<file path="config.mk">
export PLATFORM = asap7
export DESIGN_NAME = i2s_tx_ctrl_flat
export DESIGN_NICKNAME = d
export VERILOG_FILES = /design/src/rtl/i2s_tx_ctrl_pkg.sv /design/src/rtl/i2s_tx_ctrl_if.sv /design/src/rtl/i2s_tx_ctrl_clk_gen.sv /design/src/rtl/i2s_tx_ctrl.sv /design/src/flat_wrapper.sv
export SDC_FILE = /design/constraint.sdc
export NUM_CORES = 1
export LEC_CHECK = 0
export BUFFER_PORTS_ARGS = -buffer_cell BUFx2_ASAP7_75t_R
export CORE_MARGIN = 0.75
export CORE_UTILIZATION = 50
export CORNER = BC
export CTS_CLUSTER_DIAMETER = 5
export CTS_CLUSTER_SIZE = 40
export DETAILED_ROUTE_END_ITERATION = 8
export PLACE_DENSITY = 0.85
export REMOVE_ABC_BUFFERS = 1
export SETUP_SLACK_MARGIN = 50.0
export SLEW_MARGIN = 0
export SYNTH_ARGS = -nofsm -noshare
export SYNTH_HDL_FRONTEND = slang
export SYNTH_SLANG_ARGS = --single-unit
</file>
<file path="constraint.sdc">
# times in ps, capacitances in fF
create_clock -name clk_12_288 -period 338 [get_ports clk_12_288]
set_clock_uncertainty 5 [all_clocks]
set_input_delay 50.7 -clock clk_12_288 [delete_from_list [all_inputs] [get_ports clk_12_288]]
set_output_delay 50.7 -clock clk_12_288 [all_outputs]
set_load 0.5 [all_outputs]
</file>
<file path="src/rtl/i2s_tx_ctrl_pkg.sv">
// Shared constants and types for the I2S transmit path (controller, clock
// generator and serializer).
package i2s_pkg;

  localparam int DEF_DATA_BIT = 16;
  localparam int DEF_DIV      = 8;
  localparam int FRAME_BITS   = 2 * DEF_DATA_BIT;

  typedef struct packed {
    logic [DEF_DATA_BIT-1:0] left;
    logic [DEF_DATA_BIT-1:0] right;
  } sample_t;

  function automatic int frame_bits(input int data_bit);
    return 2 * data_bit;
  endfunction

endpackage

</file>
<file path="src/rtl/i2s_tx_ctrl_if.sv">
// Upstream stereo sample stream: valid/ready handshake carrying one L/R pair.
interface i2s_tx_ctrl_if
  import i2s_pkg::*;
#(
  parameter int DATA_BIT = DEF_DATA_BIT
) ();

  logic                s_valid;
  logic                s_ready;
  logic [DATA_BIT-1:0] s_audio_l;
  logic [DATA_BIT-1:0] s_audio_r;

  modport master (output s_valid, output s_audio_l, output s_audio_r, input s_ready);
  modport slave  (input s_valid, input s_audio_l, input s_audio_r, output s_ready);

endinterface

</file>
<file path="src/rtl/i2s_tx_ctrl_clk_gen.sv">
// Divides the audio clock into bclk/lrclk and produces the serializer's
// load (tx_rd_en) and shift (tx_sclk) strobes at each bit boundary.
module i2s_clk_gen
  import i2s_pkg::*;
#(
  parameter int DATA_BIT = DEF_DATA_BIT,
  parameter int DIV      = DEF_DIV
) (
  input  logic clk_i,
  input  logic rst_i,
  input  logic enable_i,
  output logic bclk_o,
  output logic lrclk_o,
  output logic tx_rd_en_o,
  output logic tx_sclk_o
);

  localparam int FB = frame_bits(DATA_BIT);
  localparam int DW = (DIV > 2) ? $clog2(DIV) : 1;
  localparam int BW = $clog2(FB);

  localparam logic [DW-1:0] DIV_LAST = DW'(DIV - 1);
  localparam logic [DW-1:0] DIV_HALF = DW'(DIV / 2);
  localparam logic [BW-1:0] BIT_LAST = BW'(FB - 1);
  localparam logic [BW-1:0] LR_LO    = BW'(DATA_BIT - 1);
  localparam logic [BW-1:0] LR_HI    = BW'(FB - 2);

  logic [DW-1:0] div_q, div_d;
  logic [BW-1:0] bit_q, bit_d;
  logic          bclk_q, bclk_d;
  logic          lrclk_q, lrclk_d;
  logic          bit_bnd;

  always_comb begin
    div_d   = div_q;
    bit_d   = bit_q;
    bit_bnd = 1'b0;
    if (enable_i) begin
      bit_bnd = (div_q == DIV_LAST);
      if (bit_bnd) begin
        div_d = '0;
        bit_d = (bit_q == BIT_LAST) ? '0 : bit_q + BW'(1);
      end else begin
        div_d = div_q + DW'(1);
      end
    end else begin
      div_d = '0;
      bit_d = BIT_LAST;
    end
    // Pins are registered from next-state so they line up with the counters.
    bclk_d  = (div_d >= DIV_HALF);
    lrclk_d = enable_i && (bit_d >= LR_LO) && (bit_d <= LR_HI);
  end

  always_ff @(posedge clk_i or posedge rst_i) begin
    if (rst_i) begin
      div_q   <= '0;
      bit_q   <= BIT_LAST;
      bclk_q  <= 1'b0;
      lrclk_q <= 1'b0;
    end else begin
      div_q   <= div_d;
      bit_q   <= bit_d;
      bclk_q  <= bclk_d;
      lrclk_q <= lrclk_d;
    end
  end

  assign bclk_o     = bclk_q;
  assign lrclk_o    = lrclk_q;
  assign tx_rd_en_o = bit_bnd & (bit_q == BIT_LAST);
  assign tx_sclk_o  = bit_bnd & (bit_q != BIT_LAST);

endmodule

</file>
<file path="src/rtl/i2s_tx_ctrl.sv">
// I2S transmit controller: timing generation, one-entry stereo sample buffer,
// silence substitution and saturating underrun counting.
module i2s_tx_ctrl
  import i2s_pkg::*;
#(
  parameter int DATA_BIT = DEF_DATA_BIT,
  parameter int DIV      = DEF_DIV,
  parameter int UCNT_W   = 16
) (
  input  logic                clk_12_288,
  input  logic                reset,
  input  logic                enable,
  i2s_tx_ctrl_if.slave        s_if,
  output logic                bclk,
  output logic                lrclk,
  output logic                tx_rd_en,
  output logic                tx_sclk,
  output logic [DATA_BIT-1:0] tx_audio_l,
  output logic [DATA_BIT-1:0] tx_audio_r,
  output logic                underrun,
  output logic [UCNT_W-1:0]   underrun_cnt,
  input  logic                underrun_clr
);

  logic                buf_full_q, buf_full_d;
  logic [DATA_BIT-1:0] buf_l_q, buf_l_d;
  logic [DATA_BIT-1:0] buf_r_q, buf_r_d;
  logic                underrun_q, underrun_d;
  logic [UCNT_W-1:0]   ucnt_q, ucnt_d;
  logic                s_ready;
  logic                hs;

  i2s_clk_gen #(
    .DATA_BIT (DATA_BIT),
    .DIV      (DIV)
  ) u_clk_gen (
    .clk_i      (clk_12_288),
    .rst_i      (reset),
    .enable_i   (enable),
    .bclk_o     (bclk),
    .lrclk_o    (lrclk),
    .tx_rd_en_o (tx_rd_en),
    .tx_sclk_o  (tx_sclk)
  );

  assign s_ready     = enable & ~buf_full_q;
  assign hs          = s_if.s_valid & s_ready;
  assign s_if.s_ready = s_ready;

  always_comb begin
    buf_full_d = buf_full_q;
    buf_l_d    = buf_l_q;
    buf_r_d    = buf_r_q;
    underrun_d = 1'b0;
    ucnt_d     = ucnt_q;
    // A load empties the buffer; a same-cycle handshake refills it for the next frame.
    if (!enable) begin
      buf_full_d = 1'b0;
    end else if (tx_rd_en) begin
      buf_full_d = hs;
    end else if (hs) begin
      buf_full_d = 1'b1;
    end else begin
      buf_full_d = buf_full_q;
    end
    if (hs) begin
      buf_l_d = s_if.s_audio_l;
      buf_r_d = s_if.s_audio_r;
    end else begin
      buf_l_d = buf_l_q;
      buf_r_d = buf_r_q;
    end
    if (tx_rd_en && !buf_full_q) begin
      underrun_d = 1'b1;
      if (ucnt_q != '1) begin
        ucnt_d = ucnt_q + UCNT_W'(1);
      end else begin
        ucnt_d = ucnt_q;
      end
    end else begin
      underrun_d = 1'b0;
    end
    if (underrun_clr) begin
      ucnt_d = '0;
    end else begin
      ucnt_d = ucnt_d;
    end
  end

  always_ff @(posedge clk_12_288 or posedge reset) begin
    if (reset) begin
      buf_full_q <= 1'b0;
      buf_l_q    <= '0;
      buf_r_q    <= '0;
      underrun_q <= 1'b0;
      ucnt_q     <= '0;
    end else begin
      buf_full_q <= buf_full_d;
      buf_l_q    <= buf_l_d;
      buf_r_q    <= buf_r_d;
      underrun_q <= underrun_d;
      ucnt_q     <= ucnt_d;
    end
  end

  assign tx_audio_l   = buf_full_q ? buf_l_q : '0;
  assign tx_audio_r   = buf_full_q ? buf_r_q : '0;
  assign underrun     = underrun_q;
  assign underrun_cnt = ucnt_q;

endmodule
</file>
<file path="src/flat_wrapper.sv">
// flat-port wrapper written by rule: the top's interface ports become plain ports
module i2s_tx_ctrl_flat import i2s_pkg::*;
#(
  parameter int DATA_BIT = DEF_DATA_BIT,
  parameter int DIV      = DEF_DIV,
  parameter int UCNT_W   = 16
)
  (clk_12_288, reset, enable, bclk, lrclk, tx_rd_en, tx_sclk, tx_audio_l, tx_audio_r, underrun, underrun_cnt, underrun_clr, s_if_s_valid, s_if_s_audio_l, s_if_s_audio_r, s_if_s_ready);
  i2s_tx_ctrl_if #(.DATA_BIT(DATA_BIT)) s_if_i ();
  input  logic clk_12_288;
  input  logic reset;
  input  logic enable;
  output logic bclk;
  output logic lrclk;
  output logic tx_rd_en;
  output logic tx_sclk;
  output logic [DATA_BIT-1:0] tx_audio_l;
  output logic [DATA_BIT-1:0] tx_audio_r;
  output logic underrun;
  output logic [UCNT_W-1:0] underrun_cnt;
  input  logic underrun_clr;
  input wire logic [$bits(s_if_i.s_valid)-1:0] s_if_s_valid;
  input wire logic [$bits(s_if_i.s_audio_l)-1:0] s_if_s_audio_l;
  input wire logic [$bits(s_if_i.s_audio_r)-1:0] s_if_s_audio_r;
  output wire logic [$bits(s_if_i.s_ready)-1:0] s_if_s_ready;
  assign s_if_i.s_valid = s_if_s_valid;
  assign s_if_i.s_audio_l = s_if_s_audio_l;
  assign s_if_i.s_audio_r = s_if_s_audio_r;
  assign s_if_s_ready = s_if_i.s_ready;
  i2s_tx_ctrl #(.DATA_BIT(DATA_BIT), .DIV(DIV), .UCNT_W(UCNT_W)) u_core (.clk_12_288(clk_12_288), .reset(reset), .enable(enable), .s_if(s_if_i), .bclk(bclk), .lrclk(lrclk), .tx_rd_en(tx_rd_en), .tx_sclk(tx_sclk), .tx_audio_l(tx_audio_l), .tx_audio_r(tx_audio_r), .underrun(underrun), .underrun_cnt(underrun_cnt), .underrun_clr(underrun_clr));
endmodule
</file>
Word level (Yosys, flattened, before mapping)
Cells that the tools add are included.
Word-level totals
  output and inout port bits: 54
  input port bits: 37
  register bits after elaboration: 60
Cells by class
  $add $sub $neg: 3
  multiplexer cells: 15
  $lt $le $gt $ge: 3
  bitwise logic cells: 5
  eq/ne operators: 5
  reduce and logical (&&, ||, !) cells: 7
Operators with widths (number)
  2-to-1 mux 16 bit: 5
  adder 16 x 1 -> 16 bit, second input constant: 1
  inequality test 16 bit, second input constant: 1
  2-to-1 mux 5 bit: 3
  2-to-1 mux 3 bit: 2
  adder 5 x 1 -> 5 bit, second input constant: 1
  == test 5 bit, second input constant: 1
  >= comparator 5 x 4 -> 1 bit, second input constant: 1
  <= comparator 5 bit, second input constant: 1
  2-to-1 mux 1 bit: 5
  inequality test 5 bit, second input constant: 1
  AND 1 bit: 4
  nonzero test 2 bit: 2
  adder 3 x 1 -> 3 bit, second input constant: 1
  == test 3 bit, second input constant: 1
  >= comparator 3 bit, second input constant: 1
  logical AND 1 bit: 3
  inequality test 3 x 1 -> 1 bit, second input constant: 1
  AND reduction 2 bit: 1
  zero test 1 bit: 1
  inverter 1 bit: 1

Longest topological paths before layout
Gate-level depths: netlist (run 1).
  depth after elaboration: 7
  gate-level depth with buffers: 8

Cells and area by module
Synthesis (run 1) repeated with hierarchy kept, for this count alone.
Unflattened totals
  cells, all modules: 290
  area, all modules: 43.682 um^2
By module, submodules not included
  i2s_tx_ctrl: area each 36.698 um^2, times used 1, cells each 244
  i2s_clk_gen: area each 6.984 um^2, times used 1, cells each 46

Worst setup path before layout (run 1)
Ideal clock, no wire load.
  path kind: register to register
  start point: reg u_core.ucnt_q[1] (netlist: u_core.underrun_cnt[1])
  end point: reg u_core.ucnt_q[14] (netlist: u_core.underrun_cnt[14])
  required time: 318.2 ps
  cell stages (with the launch flop): 7
  period minus slack after synthesis: 237.9 ps
  path slack: 100.1 ps
  data arrival time: 218.2 ps
  path through: DFFASRHQNx1 -> OR5x2 -> OR5x1 -> BUFx3 -> OR4x2 -> OAI21x1 -> AND3x2
On the way
  word-level cells in the longest chain between the ends: 4
Ends and longest elaborated chain
  start: declaration: RTL line i2s_tx_ctrl.sv:29  | logic [UCNT_W-1:0] ucnt_q, ucnt_d;
  start signal: assignment: RTL line i2s_tx_ctrl.sv:102  | ucnt_q <= ucnt_d;
  adder 16 x 1 -> 16 bit: RTL line i2s_tx_ctrl.sv:76  | ucnt_d = ucnt_q + UCNT_W'(1);
  2-to-1 mux 16 bit: RTL line i2s_tx_ctrl.sv:75  | if (ucnt_q != '1) begin
  2-to-1 mux 16 bit: RTL line i2s_tx_ctrl.sv:73  | if (tx_rd_en && !buf_full_q) begin
  2-to-1 mux 16 bit: RTL line i2s_tx_ctrl.sv:83  | if (underrun_clr) begin
Parallel ways exist; a longest one is shown, timed or not. The select of a mux whose other input is x is not followed.
A chain may end at the register's enable or synchronous reset.

Worst setup path in the final report (run 1)
  start point: reg u_core.ucnt_q[0] (netlist: u_core.underrun_cnt[0])
  end point: reg u_core.ucnt_q[14] (netlist: u_core.underrun_cnt[14])
Same word-level chain as after synthesis.

==> metrics.csv, run 1 <==
metric;value;unit
NumNets Final;474;
Antenna Nets Post-Route;0;
post-synthesis cell area;43.17;um^2
min Tclk post-route;259.5;ps
commonest non-fill, non-tap cell in the layout;BUFx2;
P_sw;0.0001695;W
peak fanout along the critical path;7;
Fmax achieved;3.854;GHz
number of global-route vias before repair;2921;
count of cell types in the netlist;30;
initial drt markers;67;
total number of vias;3075;
CP Launch Point;u_core.underrun_cnt[0];
FF-to-FF Start;u_core.underrun_cnt[0];
Worst Max-Slew Pin Slew;137.9;ps
Worst path max stage delay;62;ps
Switching Fraction;29.13;%
Post-DP Area;53.46;um^2
data required time at the worst endpoint;364;ps
Ys Warns;1;
number of port buffers;90;
vias per cell;6.029;
router iterations before antenna repair;3;
GRT overflow;0;
CTS HTree Levels;3;
critical path arrival;285;ps
core box area;84.77;um^2
CP Buf/Inv Count;0;
Leak;27.12;nW
Startpoint Class;flop;
part of the power in registers;44.2;%
Peak VDD IR;2576;uV
critical path cell sequence;OR5x2 -> OR5x1 -> OR4x2 -> OAI21x1 -> AND3x2;
most frequent cells in the layout;100 x BUFx2, 59 x DFFASRHQNx1, 59 x TIEHIx1;
die area;116.5;um^2
sequential share of the synthesized area;51.81;%
Final Cycle Share;76.76;%
slew margin rel.;56.91;%
final core occ;65.15;%
clock group share of total power;36.4;%
die width;10.79;um
synthesis-stage register bit count;59;
first-pass GRT wire length;1.281;mm
dpl ws;85.54;ps
chip height;10.79;um
Filler cells;440;
Routed WL per cell;1.537;um
outcome;finished, final reports clean;
Hold Buf Count CTS;0;
Crit. End Element;flop;
pwr/cell area;10530;nW/um^2
Clock Latency Late Sink;45;ps
unrepaired setup endpoints after global routing;false;
max_cap viols;0;
final hold vios;0;
FP Rows;34;
Worst-path clk slew;24;ps
largest net degree at the start of global routing;41;
Final Cell Area;55.23;um^2
Root Buffer;BUFx2;
setup ws final;78.54;ps
clock tree sinks;59;
Initial Util;50.93;%
cells after synthesis;290;
area delta synth->final;27.93;%
CTS resizes;0;
Syn Area/Cell;0.1489;um^2
GRT Resource Usage Total;8.653;%
CTS tree;built;
CP max stage cell;DFFASRHQNx1;
I/O pin total;91;
Final HPWL DP;583.9;um
DRC errors left;0;
internal power;0.0004123;W
Design Power;0.0005818;W
Setup Viol. Count Final;0;
pins over their slew limit;0;
drt total wl;784;um
number of diodes;0;
share of cells above drive strength 1;39.14;%
Hold Crit Class;primary input to flop;
crit path kind;flop to flop;
Comb power frac;19.4;%
clock tree buffer depth;2;
CTS buffer count;9;
register area;22.37;um^2
area of the multi-input gates;18.21;um^2
Hold Startpoint;s_if_s_audio_r[11];
Placer Congestion;0.5420;
CP top delay family;simple AND/OR/NAND/NOR gates;
Setup Buffers After CTS;0;
## worst paths after layout
check	cells past startpoint	slack, ps	to
max	5	79	u_core.underrun_cnt[14]
min	2	12	u_core.buf_r_q[11]
max reg2reg	5	79	u_core.underrun_cnt[14]
min reg2reg	1	40	u_core.underrun_cnt[15]
max in group asynchronous	3	221	u_core.underrun_cnt[14]
min in group asynchronous	2	27	u_core.underrun_cnt[11]
## state kept, by name (all words and copies together), names as in the netlist
register,flops
u_core.buf_l_q,16
u_core.buf_r_q,16
u_core.underrun_cnt,16
u_core.u_clk_gen.bit_q,5
u_core.u_clk_gen.div_q,2
u_core.buf_full_q,1
u_core.u_clk_gen.bclk_o,1
u_core.u_clk_gen.lrclk_o,1
u_core.underrun,1
## worst register-to-register path: cells and delay by family (launching register included)
| kind | cells | stage delay [ps] |
|---|---|---|
| AND/OR/NAND/NOR | 4 | 168 |
| flip-flops | 1 | 62 |
| AO/OA/AOI/OAI | 1 | 11 |
## power by group through the flow
stage          Sequential, W  Combinational, W  Clock, W
6_report            0.000257          0.000113  0.000212
5_1_grt             0.000259          0.000119  0.000223
2_1_floorplan       0.000267         0.0000770         0
3_3_place_gp        0.000263          0.000112         0
3_5_place_dp        0.000264          0.000113         0
4_1_cts             0.000257          0.000113  0.000215
## kinds of logic (layout without fill, tap and decap cells)
kind of cell | after synthesis | after routing | share of synthesized area (%)
AOI/OAI and AO/OA | 61 | 61 | 14.86
buffers and inverters | 45 | 139 | 6.045
DFF | 59 | 59 | 51.81
other | 1 | 59 | 0.1013
xor gates and xnor gates | 6 | 6 | 2.263
and+or+nand+nor | 118 | 118 | 24.92
## metrics by stage
step	setup TNS (ps)	hold slack (ps)	cells
after floorplan	-1978	34.80	332
after global placement	0	38.92	494
after detailed placement	0	39.81	494
after CTS	0	11.51	510
after global routing	0	8.295	510
final	0	12.28	510
## routing by layer
layer / vias to the layer above / track usage (%) / wire length (um)
M7: - / 0 / 0
M6: 0 / 0 / 0
M5: 0 / 2.448 / 27
M4: 40 / 4.210 / 113
M3: 207 / 16.53 / 358
M2: 1647 / 19.53 / 284
M1: 1181 / - / -
## final cells by class
class                      count  area share (%)
sequential                    59           40.50
multi-input combinational    185           32.97
tap                           68           3.590
clock buffer                  14           2.904
timing repair buffer          94           12.72
tie                           59           4.673
clock inverter                 2          0.2904
inverter                      29           2.350
## cell usage after synthesis
| cell type | instances | area, um^2 |
|---|---|---|
| XNOR2x1 | 1 | 0.1750 |
| BUFx3 | 1 | 0.08748 |
| OR2x2 | 4 | 0.3499 |
| OA21x2 | 36 | 3.674 |
| AOI21x1 | 1 | 0.1166 |
| NOR3x1 | 1 | 0.1604 |
| AND5x1 | 2 | 0.2333 |
| INVx2 | 1 | 0.05832 |
| OAI21x1 | 4 | 0.4666 |
| BUFx6f | 2 | 0.2916 |
| AND2x2 | 5 | 0.4374 |
| AND3x2 | 1 | 0.1021 |
| AO21x1 | 12 | 1.050 |
| AND3x1 | 7 | 0.6124 |
| BUFx2 | 13 | 0.9477 |
| OR4x2 | 2 | 0.2333 |
| OA211x2 | 5 | 0.5832 |
| DFFASRHQNx1 | 59 | 22.37 |
| NOR2x1 | 37 | 3.237 |
| NAND2x1 | 39 | 3.412 |
| TIEHIx1 | 1 | 0.04374 |
| OR3x1 | 11 | 0.9623 |
| XOR2x2 | 2 | 0.3208 |
| OR4x1 | 4 | 0.4082 |
| OR3x4 | 1 | 0.1312 |
| OR5x1 | 3 | 0.3499 |
| INVx1 | 28 | 1.225 |
| OR5x2 | 1 | 0.1312 |
| AOI211x1 | 3 | 0.5249 |
| XNOR2x2 | 3 | 0.4811 |
(Power assumes the default switching activity.)
==> run 2: changes to the inputs <==
Settings changed: ABC_AREA set to 1, PLACE_DENSITY 0.85 to 0.84.
Clock period 338 ps to 270 ps, I/O delays scaled along.
==> run 2 against run 1 <==
Combinational power rose by 57%. Via count rose by 15%. Clock-buffer cell count fell by 1. Critical path depth rose by 1. Largest power group unchanged.
==> metrics.csv, run 2 <==
metric;value;unit;change
data required time at the worst endpoint;225;ps;-139 ps
vias per cell;5.815;;-3.6%
M4 wire length;98;um;-13%
router iterations before antenna repair;4;;+1
Compound-Gate Fraction of Synth Area;14.18;%;-0.68 points
register area;22.37;um^2;unchanged
share of cells above drive strength 1;35.32;%;-3.8 points
area delta synth->final;32.24;%;
simple-gate share of the synthesized area;31.29;%;+6.4 points
Crit. End Element;output pin;;
Leak;32.87;nW;+21%
Antenna Nets Post-Route;0;;unchanged
Worst Max-Slew Pin Slew;109.4;ps;-28.47 ps
Startpoint Class;flop;;
total number of vias;3547;;+15%
Final Cell Area;65.01;um^2;+18%
M2 wire length;360;um;+27%
pwr/cell area;11830;nW/um^2;+12%
Final HPWL DP;681.7;um;+17%
M3 wire length;446;um;+25%
Worst-path clk slew;24;ps;about the same
commonest non-fill, non-tap cell in the layout;BUFx2;;
Post-DP Area;59.57;um^2;+11%
number of diodes;0;;unchanged
peak fanout along the critical path;4;;-3
number of global-route vias before repair;3306;;+13%
Syn Area/Cell;0.1421;um^2;-4.5%
Post-synth top cells;91 x NOR2x1, 59 x DFFASRHQNx1, 36 x AO21x1, 34 x NAND2x1, 29 x INVx1;;
cells after synthesis;346;;+19%
DRC errors left;0;;unchanged
CTS tree;built;;
initial drt markers;89;;+33%
outcome;finished, final reports clean;;
GRT Resource Usage Total;8.780;%;+0.13 points
area of the multi-input gates;23.46;um^2;+29%
Fmax achieved;4.667;GHz;
xor and xnor area share after synthesis;1.957;%;-0.31 points
Adder-Cell Fraction of Synth Area;0;%;unchanged
post-synthesis cell area;49.16;um^2;+14%
Hold Crit Class;primary input to flop;;
unrepaired setup endpoints after global routing;true;;
CTS buffer count;9;;unchanged
I/O pin total;91;;unchanged
slew margin rel.;65.80;%;+8.9 points
most frequent cells in the layout;126 x BUFx2, 91 x NOR2x1, 59 x DFFASRHQNx1, 59 x TIEHIx1, 36 x AO21x1;;
Clock Latency Late Sink;45;ps;about the same
core box area;96.05;um^2;+13%
sequential share of the synthesized area;45.49;%;-6.3 points
top-count cell post-synth;NOR2x1;;
GRT overflow;0;;unchanged
largest net degree at the start of global routing;33;;-20%
DP Cell Count;554;;+12%
Filler cells;472;;+7.3%
Setup Viol. Count Final;0;;unchanged
dominant synthesized flop cell;DFFASRHQNx1;;
Yosys top cell by area;DFFASRHQNx1;;
count of cell types in the netlist;27;;-10%
critical path arrival;169;ps;-116 ps
fin cells;610;;+20%
min Tclk post-route;214.3;ps;
FP Rows;36;;+5.9%
synth top area cells;DFFASRHQNx1 45%, NOR2x1 16%, AO21x1 6.4%;;
Root Buffer;BUFx2;;
Initial Util;51.18;%;+0.26 points
NumNets Final;571;;+20%
drt total wl;942;um;+20%
crit path kind;flop to output pin;;
final hold vios;0;;unchanged
clock tree buffer depth;2;;unchanged
max_cap viols;0;;unchanged
chip height;11.42;um;+5.8%
Final Cycle Share;79.36;%;
die area;130.3;um^2;+12%
largest family of logic cells by synthesized area;simple AND/OR/NAND/NOR gates;;
pins over their slew limit;0;;unchanged
Ys Warns;1;;unchanged
Routed WL per cell;1.544;um;+0.46%
ys async rst share;100.0;%;unchanged
number of port buffers;90;;unchanged
area fraction of the dominant cell type after synthesis;45.49;%;-6.3 points
CTS HTree Levels;3;;unchanged
synthesis-stage register bit count;59;;unchanged
clock tree sinks;59;;unchanged
highest routed layer;M5;;
die width;11.42;um;+5.8%
first-pass GRT wire length;1.532;mm;+20%
Placer Congestion;0.5367;;-0.98%
Peak VDD IR;4503;uV;+75%
-- run 2: logic make-up after synthesis --
family / after synthesis
compound gates: 67
xor+xnor: 6
buf+inv: 55
flops: 59
other cells: 1
simple gates: 158
-- run 2: where the power goes --
group	total [W]	switching (W)	internal (W)
Clock	0.000264	0.000124	0.000140
Combinational	0.000177	0.0000845	0.0000922
Sequential	0.000328	0.0000353	0.000293
-- run 2: final timing paths --
path                                      startpoint                       to  slack, ps  depth (start not counted)
setup / recovery           u_core.u_clk_gen.div_q[1]                 tx_rd_en         56                          6
hold / removal                     s_if_s_audio_r[9]        u_core.buf_r_q[9]          3                          2
setup reg to reg              u_core.underrun_cnt[7]  u_core.underrun_cnt[15]         58                          9
max in group asynchronous                      reset       u_core.buf_r_q[10]        186                          3
hold reg to reg              u_core.underrun_cnt[13]  u_core.underrun_cnt[13]         45                          3
min in group asynchronous                      reset        u_core.buf_r_q[4]          8                          2
-- run 2: stage by stage --
stage / hold WS (ps) / total power (W) / util, % / setup slack, ps / setup TNS, ps
CTS: 0.1569 / 0.0007637 / 65.01 / 50.17 / 0
finish: 3.003 / 0.0007691 / 67.68 / 55.74 / 0
detailed placement: 44.99 / 0.0004990 / 62.02 / 43.69 / 0
floorplan: 29.53 / 0.0004510 / - / -117.6 / -3900
global route: 0.4831 / 0.0007956 / 67.68 / 47.01 / 0
global placement: 43.96 / 0.0004958 / 62.02 / 45.86 / 0
-- run 2: routing by layer --
layer	global-route usage [%]	vias to the layer above
M1	-	1385
M2	21.34	1901
M3	16.34	215
M4	2.857	46
M5	2.776	0
M6	0	0
M7	0	-
-- run 2: critical path: stages, from the launching register on --
cell,delay (ps)
DFFASRHQNx1,53
NOR2x2,13
NAND2x2,13
INVx4,8
NAND2x2,9
NOR2x2,11
BUFx2,15
-- run 2: cell type report --
type	instances	share of cell area (%)
clock buffers	13	2.355
clock inverters	2	0.2691
inverters	37	2.893
multi-input cells	231	36.08
flip-flops and latches	59	34.40
well taps	72	3.229
tie cells	59	3.970
repair buffers	137	16.80
-- run 2: what timing repair did --
item	4_1_cts	5_1_grt
pin swaps	2	4
resized for setup	4	3
hold buffers	4	23
setup buffers	8	6
endpoints found under the setup margin	44	19
hold endpoints to repair	4	23
